[config.mk]
export PLATFORM = ihp-sg13g2
export DESIGN_NAME = vlc_bit_packer_flat
export DESIGN_NICKNAME = d
export VERILOG_FILES = /design/src/rtl/vlc_pkg.sv /design/src/rtl/vlc_bit_packer_if.sv /design/src/rtl/vlc_bit_packer.sv /design/src/flat_wrapper.sv
export SDC_FILE = /design/constraint.sdc
export NUM_CORES = 1
export LEC_CHECK = 0
export BUFFER_PORTS_ARGS = -buffer_cell sg13g2_buf_2
export CORE_UTILIZATION = 32
export CTS_BUF_LIST = sg13g2_buf_8
export DETAILED_ROUTE_END_ITERATION = 8
export HOLD_SLACK_MARGIN = 0.03
export PLACE_DENSITY_LB_ADDON = 0.3
export SLEW_MARGIN = 20
export SYNTH_ARGS = -nofsm -noshare
export SYNTH_HDL_FRONTEND = slang
export SYNTH_SLANG_ARGS = --single-unit
[constraint.sdc]
create_clock -name clk -period 5.38 [get_ports clk]
set_input_delay 0.807 -clock clk [delete_from_list [all_inputs] [get_ports clk]]
set_output_delay 0.807 -clock clk [all_outputs]
set_load 0.005 [all_outputs]
[src/rtl/vlc_pkg.sv]
// Shared constants, state encoding and length-mask helper for the VLC bit packer.
package vlc_pkg;

  localparam int VLC_WORD_W     = 32;
  localparam int VLC_MAX_CW_LEN = 32;

  typedef enum logic {
    RUN       = 1'b0,
    FLUSH_PAD = 1'b1
  } vlc_state_e;

  function automatic logic [31:0] vlc_len_mask(input logic [5:0] len);
    if (len >= 6'd32) return '1;
    return (32'h1 << len) - 32'h1;
  endfunction

endpackage

[src/rtl/vlc_bit_packer_if.sv]
// Codeword input and packed-word output bundle of the VLC bit packer.
interface vlc_bit_packer_if #(
  parameter int CNT_W = 16
) ();
  logic             input_valid;
  logic [31:0]      sum;
  logic [31:0]      codeword_length;
  logic             flush;
  logic             word_valid;
  logic [31:0]      word;
  logic             word_last;
  logic [CNT_W-1:0] word_count;
  logic             busy;
  logic             error;

  modport master (
    output input_valid, sum, codeword_length, flush,
    input  word_valid, word, word_last, word_count, busy, error
  );

  modport slave (
    input  input_valid, sum, codeword_length, flush,
    output word_valid, word, word_last, word_count, busy, error
  );
endinterface

[src/rtl/vlc_bit_packer.sv]
// Packs right-aligned variable-length codewords into an MSB-first stream of 32-bit words.
//   state     | meaning
//   RUN       | append codewords, emit each completed word
//   FLUSH_PAD | emit zero-padded residual word with word_last, then clear
module vlc_bit_packer
  import vlc_pkg::*;
#(
  parameter int WORD_W = VLC_WORD_W,
  parameter int CNT_W  = 16
) (
  input logic         clk,
  input logic         reset,
  vlc_bit_packer_if.slave bus
);

  localparam logic [6:0] WORD_BITS = 7'(WORD_W);

  vlc_state_e       state;
  logic [63:0]      acc;
  logic [5:0]       fill;
  logic             word_valid;
  logic [31:0]      word;
  logic             word_last;
  logic [CNT_W-1:0] word_count;
  logic             busy;
  logic             error;

  logic             len_bad;
  logic             len_zero;
  logic [5:0]       len;
  logic             append;
  logic [6:0]       shift;
  logic [63:0]      acc_app;
  logic [6:0]       fill_app;
  logic             emit;
  logic [63:0]      acc_nxt;
  logic [5:0]       fill_nxt;
  logic [CNT_W-1:0] cnt_base;

  always_comb begin
    len_bad  = bus.codeword_length > 32'(VLC_MAX_CW_LEN);
    len_zero = bus.codeword_length == 32'd0;
    len      = bus.codeword_length[5:0];
    append   = bus.input_valid && !len_zero && !len_bad && (state == RUN);
    // fill <= 31 and len <= 32 keep the shift in 1..63 whenever append is set
    shift    = 7'd64 - {1'b0, fill} - {1'b0, len};
    acc_app  = acc;
    fill_app = {1'b0, fill};
    if (append) begin
      acc_app  = acc | ({32'b0, bus.sum & vlc_len_mask(len)} << shift);
      fill_app = {1'b0, fill} + {1'b0, len};
    end
    emit     = fill_app >= WORD_BITS;
    acc_nxt  = emit ? (acc_app << 32) : acc_app;
    fill_nxt = emit ? 6'(fill_app - WORD_BITS) : fill_app[5:0];
    // a word_last shown this cycle restarts the count at the next edge
    cnt_base = (word_valid && word_last) ? '0 : word_count;
  end

  always_ff @(posedge clk or posedge reset) begin
    if (reset) begin
      state      <= RUN;
      acc        <= '0;
      fill       <= '0;
      word_valid <= 1'b0;
      word       <= '0;
      word_last  <= 1'b0;
      word_count <= '0;
      busy       <= 1'b0;
      error      <= 1'b0;
    end else begin
      case (state)
        RUN: begin
          if (bus.input_valid && len_bad) error <= 1'b1;
          acc        <= acc_nxt;
          fill       <= fill_nxt;
          word_valid <= emit;
          word_count <= cnt_base;
          if (emit) begin
            word       <= acc_app[63:32];
            word_last  <= bus.flush && (fill_nxt == 6'd0);
            word_count <= cnt_base + 1'b1;
          end
          if (bus.flush) begin
            if (fill_nxt != 6'd0) begin
              state <= FLUSH_PAD;
              busy  <= 1'b1;
            end else if (!emit) begin
              word_count <= '0;
            end
          end
        end
        FLUSH_PAD: begin
          if (bus.input_valid && !len_zero) error <= 1'b1;
          word_valid <= 1'b1;
          word       <= acc[63:32];
          word_last  <= 1'b1;
          word_count <= cnt_base + 1'b1;
          acc        <= '0;
          fill       <= '0;
          state      <= RUN;
          busy       <= 1'b0;
        end
        default: state <= RUN;
      endcase
    end
  end

  assign bus.word_valid = word_valid;
  assign bus.word       = word;
  assign bus.word_last  = word_last;
  assign bus.word_count = word_count;
  assign bus.busy       = busy;
  assign bus.error      = error;

endmodule

[src/flat_wrapper.sv]
// flat-port wrapper written by rule: the top's interface ports become plain ports
module vlc_bit_packer_flat import vlc_pkg::*;
#(
  parameter int WORD_W = VLC_WORD_W,
  parameter int CNT_W  = 16
)
  (clk, reset, bus_input_valid, bus_sum, bus_codeword_length, bus_flush, bus_word_valid, bus_word, bus_word_last, bus_word_count, bus_busy, bus_error);
  vlc_bit_packer_if #(.CNT_W(CNT_W)) bus_i ();
  input logic clk;
  input logic reset;
  input wire logic [$bits(bus_i.input_valid)-1:0] bus_input_valid;
  input wire logic [$bits(bus_i.sum)-1:0] bus_sum;
  input wire logic [$bits(bus_i.codeword_length)-1:0] bus_codeword_length;
  input wire logic [$bits(bus_i.flush)-1:0] bus_flush;
  output wire logic [$bits(bus_i.word_valid)-1:0] bus_word_valid;
  output wire logic [$bits(bus_i.word)-1:0] bus_word;
  output wire logic [$bits(bus_i.word_last)-1:0] bus_word_last;
  output wire logic [$bits(bus_i.word_count)-1:0] bus_word_count;
  output wire logic [$bits(bus_i.busy)-1:0] bus_busy;
  output wire logic [$bits(bus_i.error)-1:0] bus_error;
  assign bus_i.input_valid = bus_input_valid;
  assign bus_i.sum = bus_sum;
  assign bus_i.codeword_length = bus_codeword_length;
  assign bus_i.flush = bus_flush;
  assign bus_word_valid = bus_i.word_valid;
  assign bus_word = bus_i.word;
  assign bus_word_last = bus_i.word_last;
  assign bus_word_count = bus_i.word_count;
  assign bus_busy = bus_i.busy;
  assign bus_error = bus_i.error;
  vlc_bit_packer #(.WORD_W(WORD_W), .CNT_W(CNT_W)) u_core (.clk(clk), .reset(reset), .bus(bus_i));
endmodule
; ---- Yosys cells after proc, flatten, opt, wreduce, memory -nomap -nowiden
; Index checks and enable logic that the tools add are counted.
[op_classes]
n_eq_ne = 5
shift = 2
order_cmp = 3
reduce_logical = 13
bitwise = 3
addsub = 6
muxes = 31
[ops]
columns = cell, n
row1 = $mux W32, 4
row2 = $mux W64, 2
row3 = $pmux W64 S2, 1
row4 = $mux W16, 5
row5 = $or A64 B64 Y64, 1
row6 = $pmux W32 S2, 1
row7 = $shl A32 B7 Y64, 1
row8 = $and A32 B32 Y32, 1
row9 = $gt A32 B6 Y1 const B, 1
row10 = $logic_not A32 Y1, 1
row11 = $pmux W16 S2, 1
row12 = $shl A1 B6 Y32 const A, 1
row13 = $sub A32 B1 Y32 const B, 1
row14 = $add A16 B1 Y16 const B, 1
row15 = $pmux W6 S2, 1
row16 = $pmux W1 S2, 5
row17 = $mux W1, 9
row18 = $ne A2 B2 Y1 const B, 4
row19 = $add A6 B6 Y7, 1
row20 = $ge A7 B6 Y1 const B, 1
row21 = $mux W7, 1
row22 = $sub A7 B6 Y7, 1
row23 = $sub A7 B6 Y7 const A, 1
row24 = $ge A6 B6 Y1 const B, 1
row25 = other kinds (9), 16
[word_totals]
word_cells = 72
reg_bits = 123

; ---- Longest topological paths before layout
; Gate-level depths: netlist of the first run.
[logic_depth]
depth_word = 14
mapped_depth = 14
ltp_nobuf = 10

; ---- Least setup slack after synthesis of the first run
; OpenSTA, ideal clock, no wires.
[synth_path]
path_type = in2reg
start = input port bus_codeword_length[1]
end = register u_core.word[11] (netlist: u_core.bus.word[11])
slack_ns = 2.836
path_stages = 12
t_arrival_ns = 2.422
path_cell_list = buf_4 buf_4 xnor2_1 buf_2 xnor2_1 buf_4 buf_1 mux4_1 mux2_1 a221oi_1 o21ai_1 mux2_1
[synth_via]
elab_chain_cells = 11
[synth_rtl]
columns = item, line_no
row1 = from (decl), flat_wrapper.sv:13  ; input wire logic [$bits(bus_i.codeword_length)-1:0] bus_codeword_length;
row2 = branches (longest 11 deep; another with $sub A32 B1 Y32), n/a
row3 = to (signal assigned), vlc_bit_packer.sv:80  ; word <= acc_app[63:32];
row4 = to (signal assigned), vlc_bit_packer.sv:96  ; word <= acc[63:32];
row5 = to (decl), vlc_bit_packer.sv:22  ; logic [31:0] word;
; Parallel ways; which one is timed is not known. The select of a mux whose other input is x is not followed.
; A chain may end at the register's enable or synchronous reset.

; ---- Worst setup path in the final report of the first run
[layout_path]
start = input port bus_codeword_length[0]
end = register u_core.acc[50]
[layout_via]
elab_chain_cells = 11
[layout_rtl]
columns = item, line_no
row1 = branches (longest 9 deep; another with $sub A32 B1 Y32), n/a
row2 = $mux W64 *, vlc_bit_packer.sv:54  ; acc_nxt = emit ? (acc_app << 32) : acc_app;
row3 = $pmux W64 S2 *, vlc_bit_packer.sv:72  ; case (state)
row4 = to (signal assigned), vlc_bit_packer.sv:75  ; acc <= acc_nxt;
row5 = to (decl), vlc_bit_packer.sv:19  ; logic [63:0] acc;
; Every way passes the cells marked *. The select of a mux whose other input is x is not followed.

==> results of run 1 <==
[through the flow]
step / hold slack (ns) / std cells / instance area, um2 / utilization (%) / setup slack (ns)
after global placement: 0.266 / 1309 / 18200 / 34.7 / 1.91
final: 0.271 / 1363 / 19400 / 36.9 / 2.17
after floorplan: 0.253 / 1162 / 17200 / - / 2.26
after detailed placement: 0.267 / 1309 / 18200 / 34.7 / 1.86
after CTS: 0.274 / 1363 / 19400 / 36.9 / 2.19
after global routing: 0.285 / 1363 / 19400 / 36.9 / 1.88
[report_power, final]
| group | internal [mW] | switching, mW |
|---|---|---|
| combinational | 0.147 | 0.216 |
| sequential | 1.22 | 0.000000921 |
| clock | 0.667 | 0.321 |
| total | 2.03 | 0.537 |
[final cells by class]
cell class              count  area (um2)
multi-input cells         886        9870
flip-flops and latches    123        6030
inverters                  49         269
clock inverters             5        27.2
fillers                  3441       33100
clock buffers              49        1160
repair buffers            251        2040
[how the worst max path moves through the flow]
stage / start / slack (ns) / end / cells past startpoint
6_report: bus_codeword_length[0] / 2.17 / u_core.acc[50]$_DFF_PP0_ / 13
5_1_grt: bus_codeword_length[0] / 1.88 / u_core.acc[52]$_DFF_PP0_ / 13
4_1_cts: bus_codeword_length[0] / 2.19 / u_core.acc[52]$_DFF_PP0_ / 13
3_5_place_dp: bus_codeword_length[0] / 1.86 / u_core.acc[52]$_DFF_PP0_ / 13
3_3_place_gp: bus_codeword_length[2] / 1.91 / u_core.bus.word[0]$_DFFE_PP0P_ / 14
2_1_floorplan: reset / 2.26 / u_core.acc[0]$_DFF_PP0_ / 1
[cell usage after synthesis]
cell type | n | area (um2)
a22oi_1 | 26 | 282
inv_1 | 48 | 261
a21o_1 | 30 | 381
nand4_1 | 14 | 152
and2_1 | 40 | 363
nor3_1 | 32 | 290
xor2_1 | 14 | 203
nand3_1 | 39 | 354
o21ai_1 | 93 | 844
mux4_1 | 24 | 914
inv_2 | 1 | 7.26
buf_1 | 55 | 399
or4_1 | 6 | 87.1
xnor2_1 | 19 | 276
buf_4 | 10 | 145
nor2_2 | 1 | 10.9
a21oi_2 | 5 | 72.6
nor2_1 | 113 | 820
nor3_2 | 3 | 49.0
nor4_2 | 5 | 109
nand2b_1 | 29 | 263
dfrbpq_1 | 123 | 6030
and4_1 | 2 | 29.0
mux2_1 | 64 | 1160
a221oi_1 | 44 | 639
buf_8 | 8 | 189
or2_1 | 29 | 263
and3_1 | 19 | 241
nand3b_1 | 4 | 50.8
or3_1 | 7 | 88.9
nor4_1 | 21 | 229
buf_2 | 31 | 281
nor2b_2 | 1 | 12.7
nand2_1 | 84 | 610
a21oi_1 | 106 | 962
nor2b_1 | 12 | 109
[worst register-to-register path: stages, from the launching register on]
cell and delay, ns:
dfrbpq_1 0.23, buf_1 0.15, or2_1 0.22, a22oi_1 0.15, o21ai_1 0.16, a221oi_1 0.49, nand4_1 0.39, a21oi_2 0.19
buf_1 0.19, buf_1 0.22, a221oi_1 0.15, or2_1 0.13, o21ai_1 0.04
[sequential cells by signal (all words and copies together) (netlist names)]
name	count
u_core.bus.word_last	1
u_core.bus.error	1
u_core.bus.busy	1
u_core.acc	64
u_core.bus.word_count	16
u_core.fill	6
u_core.bus.word_valid	1
u_core.state	1
u_core.bus.word	32
[metal layers]
layer | routed length [um] | up-vias
Metal4 | 1710 | 4
Metal3 | 21000 | 276
Metal5 | 18 | -
Metal2 | 22600 | 4516
Metal1 | - | 4668
[cells by family after synthesis]
kind of cell | after synthesis | share of synthesized area, %
compound gates | 304 | 18.5
xor+xnor | 33 | 2.79
buf+inv | 153 | 7.47
flops | 123 | 35.1
mux | 88 | 12.1
simple gates | 461 | 24.1
==> reports/summary.txt, run 1 <==
Worst Hold End - u_core.acc[29]$_DFF_PP0_
FF-to-FF setup slack - 2.54 ns
worst reg-to-reg path cell count - 12
max-cap violations - 0
Synthesized Nets - 1,230
worst hold path class - flop to flop
delay-heaviest family, CP - compound AO/OA/AOI/OAI gates
fmax - 0.311 GHz
PortBufs - 119
CTS resizes - 0
Worst Path Required - 5.55 ns
RePlAce Congestion - 0.568
die height - 267 um
Worst-Skew Late Latency - 0.30 ns
Root Driver - buf_8
most frequent CP cell - buf_1
fin. max-slew vios - 0
status - complete, but fails checks
Total GRT Usage - 8.21%
synth unique cells - 36
n_diodes - 0
Fin. Hold Viols - 0
synthesized area - 17,200 um2
RSZ-0062 raised after global routing - false
pwr dens - 133 nW/um2
Reg clk slew, reported paths - 0.02 ns
clock sink count - 123
Synth-to-Final Area Change - 12.8%
Routed WL - 45,300 um
Starting DRT DRC Count - 541
CTS tree - done
Layout Nets - 1,428
Top Usage Layer GRT - Metal2
Buf+Inv Stages, Crit Path - 4
Mean Syn Cell Area - 14.8 um2
Metal2 Track Usage GR - 19.7%
Leak Pwr - 2150 nW
tap cell count - 0
drt pass-1 iters - 5
DRC viols - 0
initial core utilization - 32.7%
largest net degree at the start of global routing - 17
Hold Path Cell Cnt - 1
Post-CTS Setup Inserts - 0
total number of vias - 9,464
pins over their fanout limit - 1
slowest stage delay, CP - 0.49 ns
Max-slew headroom - 78.7%
setup violators final - 0
hold_buf cts - 0
reg2reg end - u_core.acc[50]$_DFF_PP0_
Startpoint Class - input pin
Metal3 Use GR - 13.5%
die width - 267 um
Crit Path Max Fanout - 8
Crit Path Class - input pin to flop
total die area - 71,100 um2
yosys warns - 1
RR Startpoint - u_core.fill[0]$_DFF_PP0_
Via density - 6.94
post-synthesis sequential area ratio - 35.1%
worst vdd ir - 1770 uV
TNS Setup - 0 ns
Synth Register Bits - 123
Syn Inst Count - 1,162
row count - 60
min cycle time layout - 3.21 ns
worst-margin pin slew - 0.534 ns
Final Cycle Share - 59.7%
vias in the first global route - 9,557
TritonCTS Buffers - 49
GR Layer Usage Metal4 - 0.336%
Antenna Nets Post-Route - 0
hold_sp - u_core.acc[29]$_DFF_PP0_
first-pass GRT wire length - 68,600 um
IO Pins - 120
critical path cell sequence - buf_2, buf_1, or2_1, a22oi_1, o21ai_1, a221oi_1, nand4_1, a21oi_2, buf_1, buf_1, a221oi_1, or2_1, o21ai_1
commonest non-fill, non-tap cell in the layout - buf_1
share of layout cells above drive strength 1 - 13.5%
detailed placement HPWL - 36,800 um
clk_skew - 0.00713 ns
crit path capture type - flop
H-tree Lvls - 5
failing checks - max-fanout violations
initial antenna violation count - 0
clock buffer depth - 3
CP arrival - 3.38 ns
total power - 2.57 mW
Avg WL per Cell - 33.3 um
Critical-path top delay cell - a221oi_1
global route overflow - 0
Core Area - 52,500 um2
most frequent cells in the layout - 132 x buf_1, 123 x dfrbpq_1, 119 x buf_2
No activity file was read; power rests on OpenSTA's default activity.
==> inputs of run 2 (changes only) <==
Clock period 5.38 ns to 3.29 ns, I/O delays scaled along.
==> run 2 against run 1 <==
Against the previous run:
- the run still ends with max-fanout violations unresolved
- setup slack got worse by 1.6 ns
- hold slack about the same
- wire length increased by 1.6%
- global-route usage increased by 0.15 points
- count of clock-buffer cells in the layout unchanged
- largest cell class unchanged
==> reports/summary.txt, run 2 (synthesized netlist as in run 1, its figures left out) <==
clock buffer depth - 3 (unchanged)
Biggest register - u_core.acc (unchanged)
RSZ-0062 raised after global routing - false (unchanged)
fmax - 0.365 GHz
Core Area - 52,500 um2 (unchanged)
detailed placement HPWL - 37,400 um (was 36,800 um)
clock sink count - 123 (unchanged)
hold_sp - u_core.acc[30]$_DFF_PP0_ (was u_core.acc[29]$_DFF_PP0_)
commonest non-fill, non-tap cell in the layout - buf_1 (unchanged)
tap cell count - 0 (unchanged)
TNS Setup - 0 ns (unchanged)
Startpoint Class - input pin (unchanged)
combinational share of power - 14.4% (was 14.1%)
Via density - 6.92 (was 6.94)
min cycle time layout - 2.74 ns
Starting DRT DRC Count - 503 (was 541)
Root Driver - buf_8 (unchanged)
hold_buf cts - 0 (unchanged)
Avg WL per Cell - 33.3 um (about the same)
Routed WL - 46,100 um (was 45,300 um)
placed insts - 1,328 (was 1,309)
CTS resizes - 0 (unchanged)
Antenna Nets Post-Route - 0 (unchanged)
most frequent cells in the layout - 140 x buf_1, 127 x buf_2, 123 x dfrbpq_1 (was 132 x buf_1, 123 x dfrbpq_1, 119 x buf_2)
PortBufs - 119 (unchanged)
Total GRT Usage - 8.36% (was 8.21%)
pwr dens - 216 nW/um2 (was 133 nW/um2)
Max-slew headroom - 79.0% (was 78.7%)
failing checks - max-fanout violations (unchanged)
clk_skew - 0.00809 ns (was 0.00713 ns)
Fin. Hold Viols - 0 (unchanged)
Leak Pwr - 2140 nW (was 2150 nW)
DRC viols - 0 (unchanged)
setup violators final - 0 (unchanged)
die width - 267 um (unchanged)
Layout Cells excl Fill - 1,382 (was 1,363)
largest net degree at the start of global routing - 17 (unchanged)
Net Switching - 882 uW (was 537 uW)
pins over their fanout limit - 1 (unchanged)
row count - 60 (unchanged)
total number of vias - 9,566 (was 9,464)
global route overflow - 0 (unchanged)
CP arrival - 2.92 ns (was 3.38 ns)
Seq pwr share - 47.3% (was 47.4%)
Crit Path Max Fanout - 8 (unchanged)
die height - 267 um (unchanged)
n_diodes - 0 (unchanged)
Layout Nets - 1,447 (was 1,428)
RR Startpoint - u_core.fill[1]$_DFF_PP0_ (was u_core.fill[0]$_DFF_PP0_)
vias in the first global route - 9,743 (was 9,557)
crit path capture type - flop (unchanged)
share of layout cells above drive strength 1 - 14.1% (was 13.5%)
Post-CTS Setup Inserts - 0 (unchanged)
Sw Ratio - 20.9% (about the same)
Reg clk slew, reported paths - 0.02 ns (about the same)
IO Pins - 120 (unchanged)
fin. max-slew vios - 0 (unchanged)
worst vdd ir - 2530 uV (was 1770 uV)
initial core utilization - 32.7% (unchanged)
max-cap violations - 0 (unchanged)
total die area - 71,100 um2 (unchanged)
Worst Path Required - 3.47 ns (was 5.55 ns)
TritonCTS Buffers - 49 (unchanged)
Power Internal - 3.34 mW (was 2.03 mW)
drt pass-1 iters - 5 (unchanged)
power share of the clock group - 38.3% (was 38.5%)
Crit Path Class - input pin to flop (unchanged)
Final Cycle Share - 83.4%
status - complete, but fails checks (unchanged)
CTS tree - done (unchanged)
biggest registers after layout - u_core.acc x64, u_core.bus.word x32, u_core.bus.word_count x16 (unchanged)
worst-margin pin slew - 0.527 ns (was 0.534 ns)
first-pass GRT wire length - 69,600 um (was 68,600 um)
worst hold path class - flop to flop (unchanged)
RePlAce Congestion - 0.574 (was 0.568)
Synth-to-Final Area Change - 13.9% (was 12.8%)
initial antenna violation count - 0 (unchanged)
max reg flops - 64 (unchanged)
dpl ws - 0.279 ns (was 1.86 ns)
H-tree Lvls - 5 (unchanged)
final setup margin - 0.548 ns (was 2.17 ns)
Worst-Skew Late Latency - 0.30 ns (about the same)
Crit. Startpoint - bus_codeword_length[0] (unchanged)
[run 2: cell types whose count changed in the layout (fill, tap and decap cells not counted), sizes merged]
cell | before | now
buf | 300 | 319
[run 2: power groups by stage]
stage | clock (mW) | sequential (mW) | combinational [mW]
6_report | 1.62 | 2.00 | 0.607
5_1_grt | 1.70 | 1.99 | 0.652
4_1_cts | 1.63 | 1.99 | 0.597
3_3_place_gp | 0 | 2.01 | 0.593
2_1_floorplan | 0 | 2.02 | 0.410
3_5_place_dp | 0 | 2.01 | 0.595
[run 2: path summary, 6_finish.rpt]
path	end	slack (ns)	depth (start not counted)
min in group asynchronous	u_core.acc[63]$_DFF_PP0_	0.59	2
max	u_core.bus.word[24]$_DFFE_PP0P_	0.55	13
min reg2reg	u_core.acc[30]$_DFF_PP0_	0.27	1
min	u_core.acc[30]$_DFF_PP0_	0.27	1
max reg2reg	u_core.bus.word[3]$_DFFE_PP0P_	0.59	11
max in group asynchronous	u_core.bus.word[26]$_DFFE_PP0P_	1.91	5
[run 2: per-layer routing]
metal	wire length (um)	GRT usage (%)	vias to the layer above	part of all wire, %
Metal1	-	-	4708	-
Metal2	23100	19.8	4576	50
Metal3	21500	14.1	273	47
Metal4	1320	0.0360	9	2.9
Metal5	44	0	-	0.096
[run 2: metrics by stage]
stage	util [%]	power (mW)	instance area [um2]	hold WS (ns)
floorplan	-	2.43	17200	0.253
global placement	35.0	2.60	18400	0.266
finish	37.3	4.22	19600	0.271
CTS	37.3	4.22	19600	0.273
global route	37.3	4.35	19600	0.286
detailed placement	35.0	2.61	18400	0.267
[run 2: final cells by class]
| class | instances | area [um2] |
|---|---|---|
| Fill cell | 3430 | 32900 |
| Multi-Input combinational cell | 886 | 9870 |
| Timing Repair Buffer | 270 | 2220 |
| Sequential cell | 123 | 6030 |
| Inverter | 49 | 269 |
| Clock buffer | 49 | 1160 |
| Clock inverter | 5 | 27.2 |
[run 2: worst max-delay path: stages]
cell      delay [ns]
buf_2           0.09
buf_1           0.17
xor2_1          0.41
buf_1           0.30
buf_1           0.15
nand2_1         0.07
o21ai_1         0.08
nand2_1         0.15
mux4_1          0.31
a221oi_1        0.32
a21oi_1         0.17
o21ai_1         0.09
mux2_1          0.13
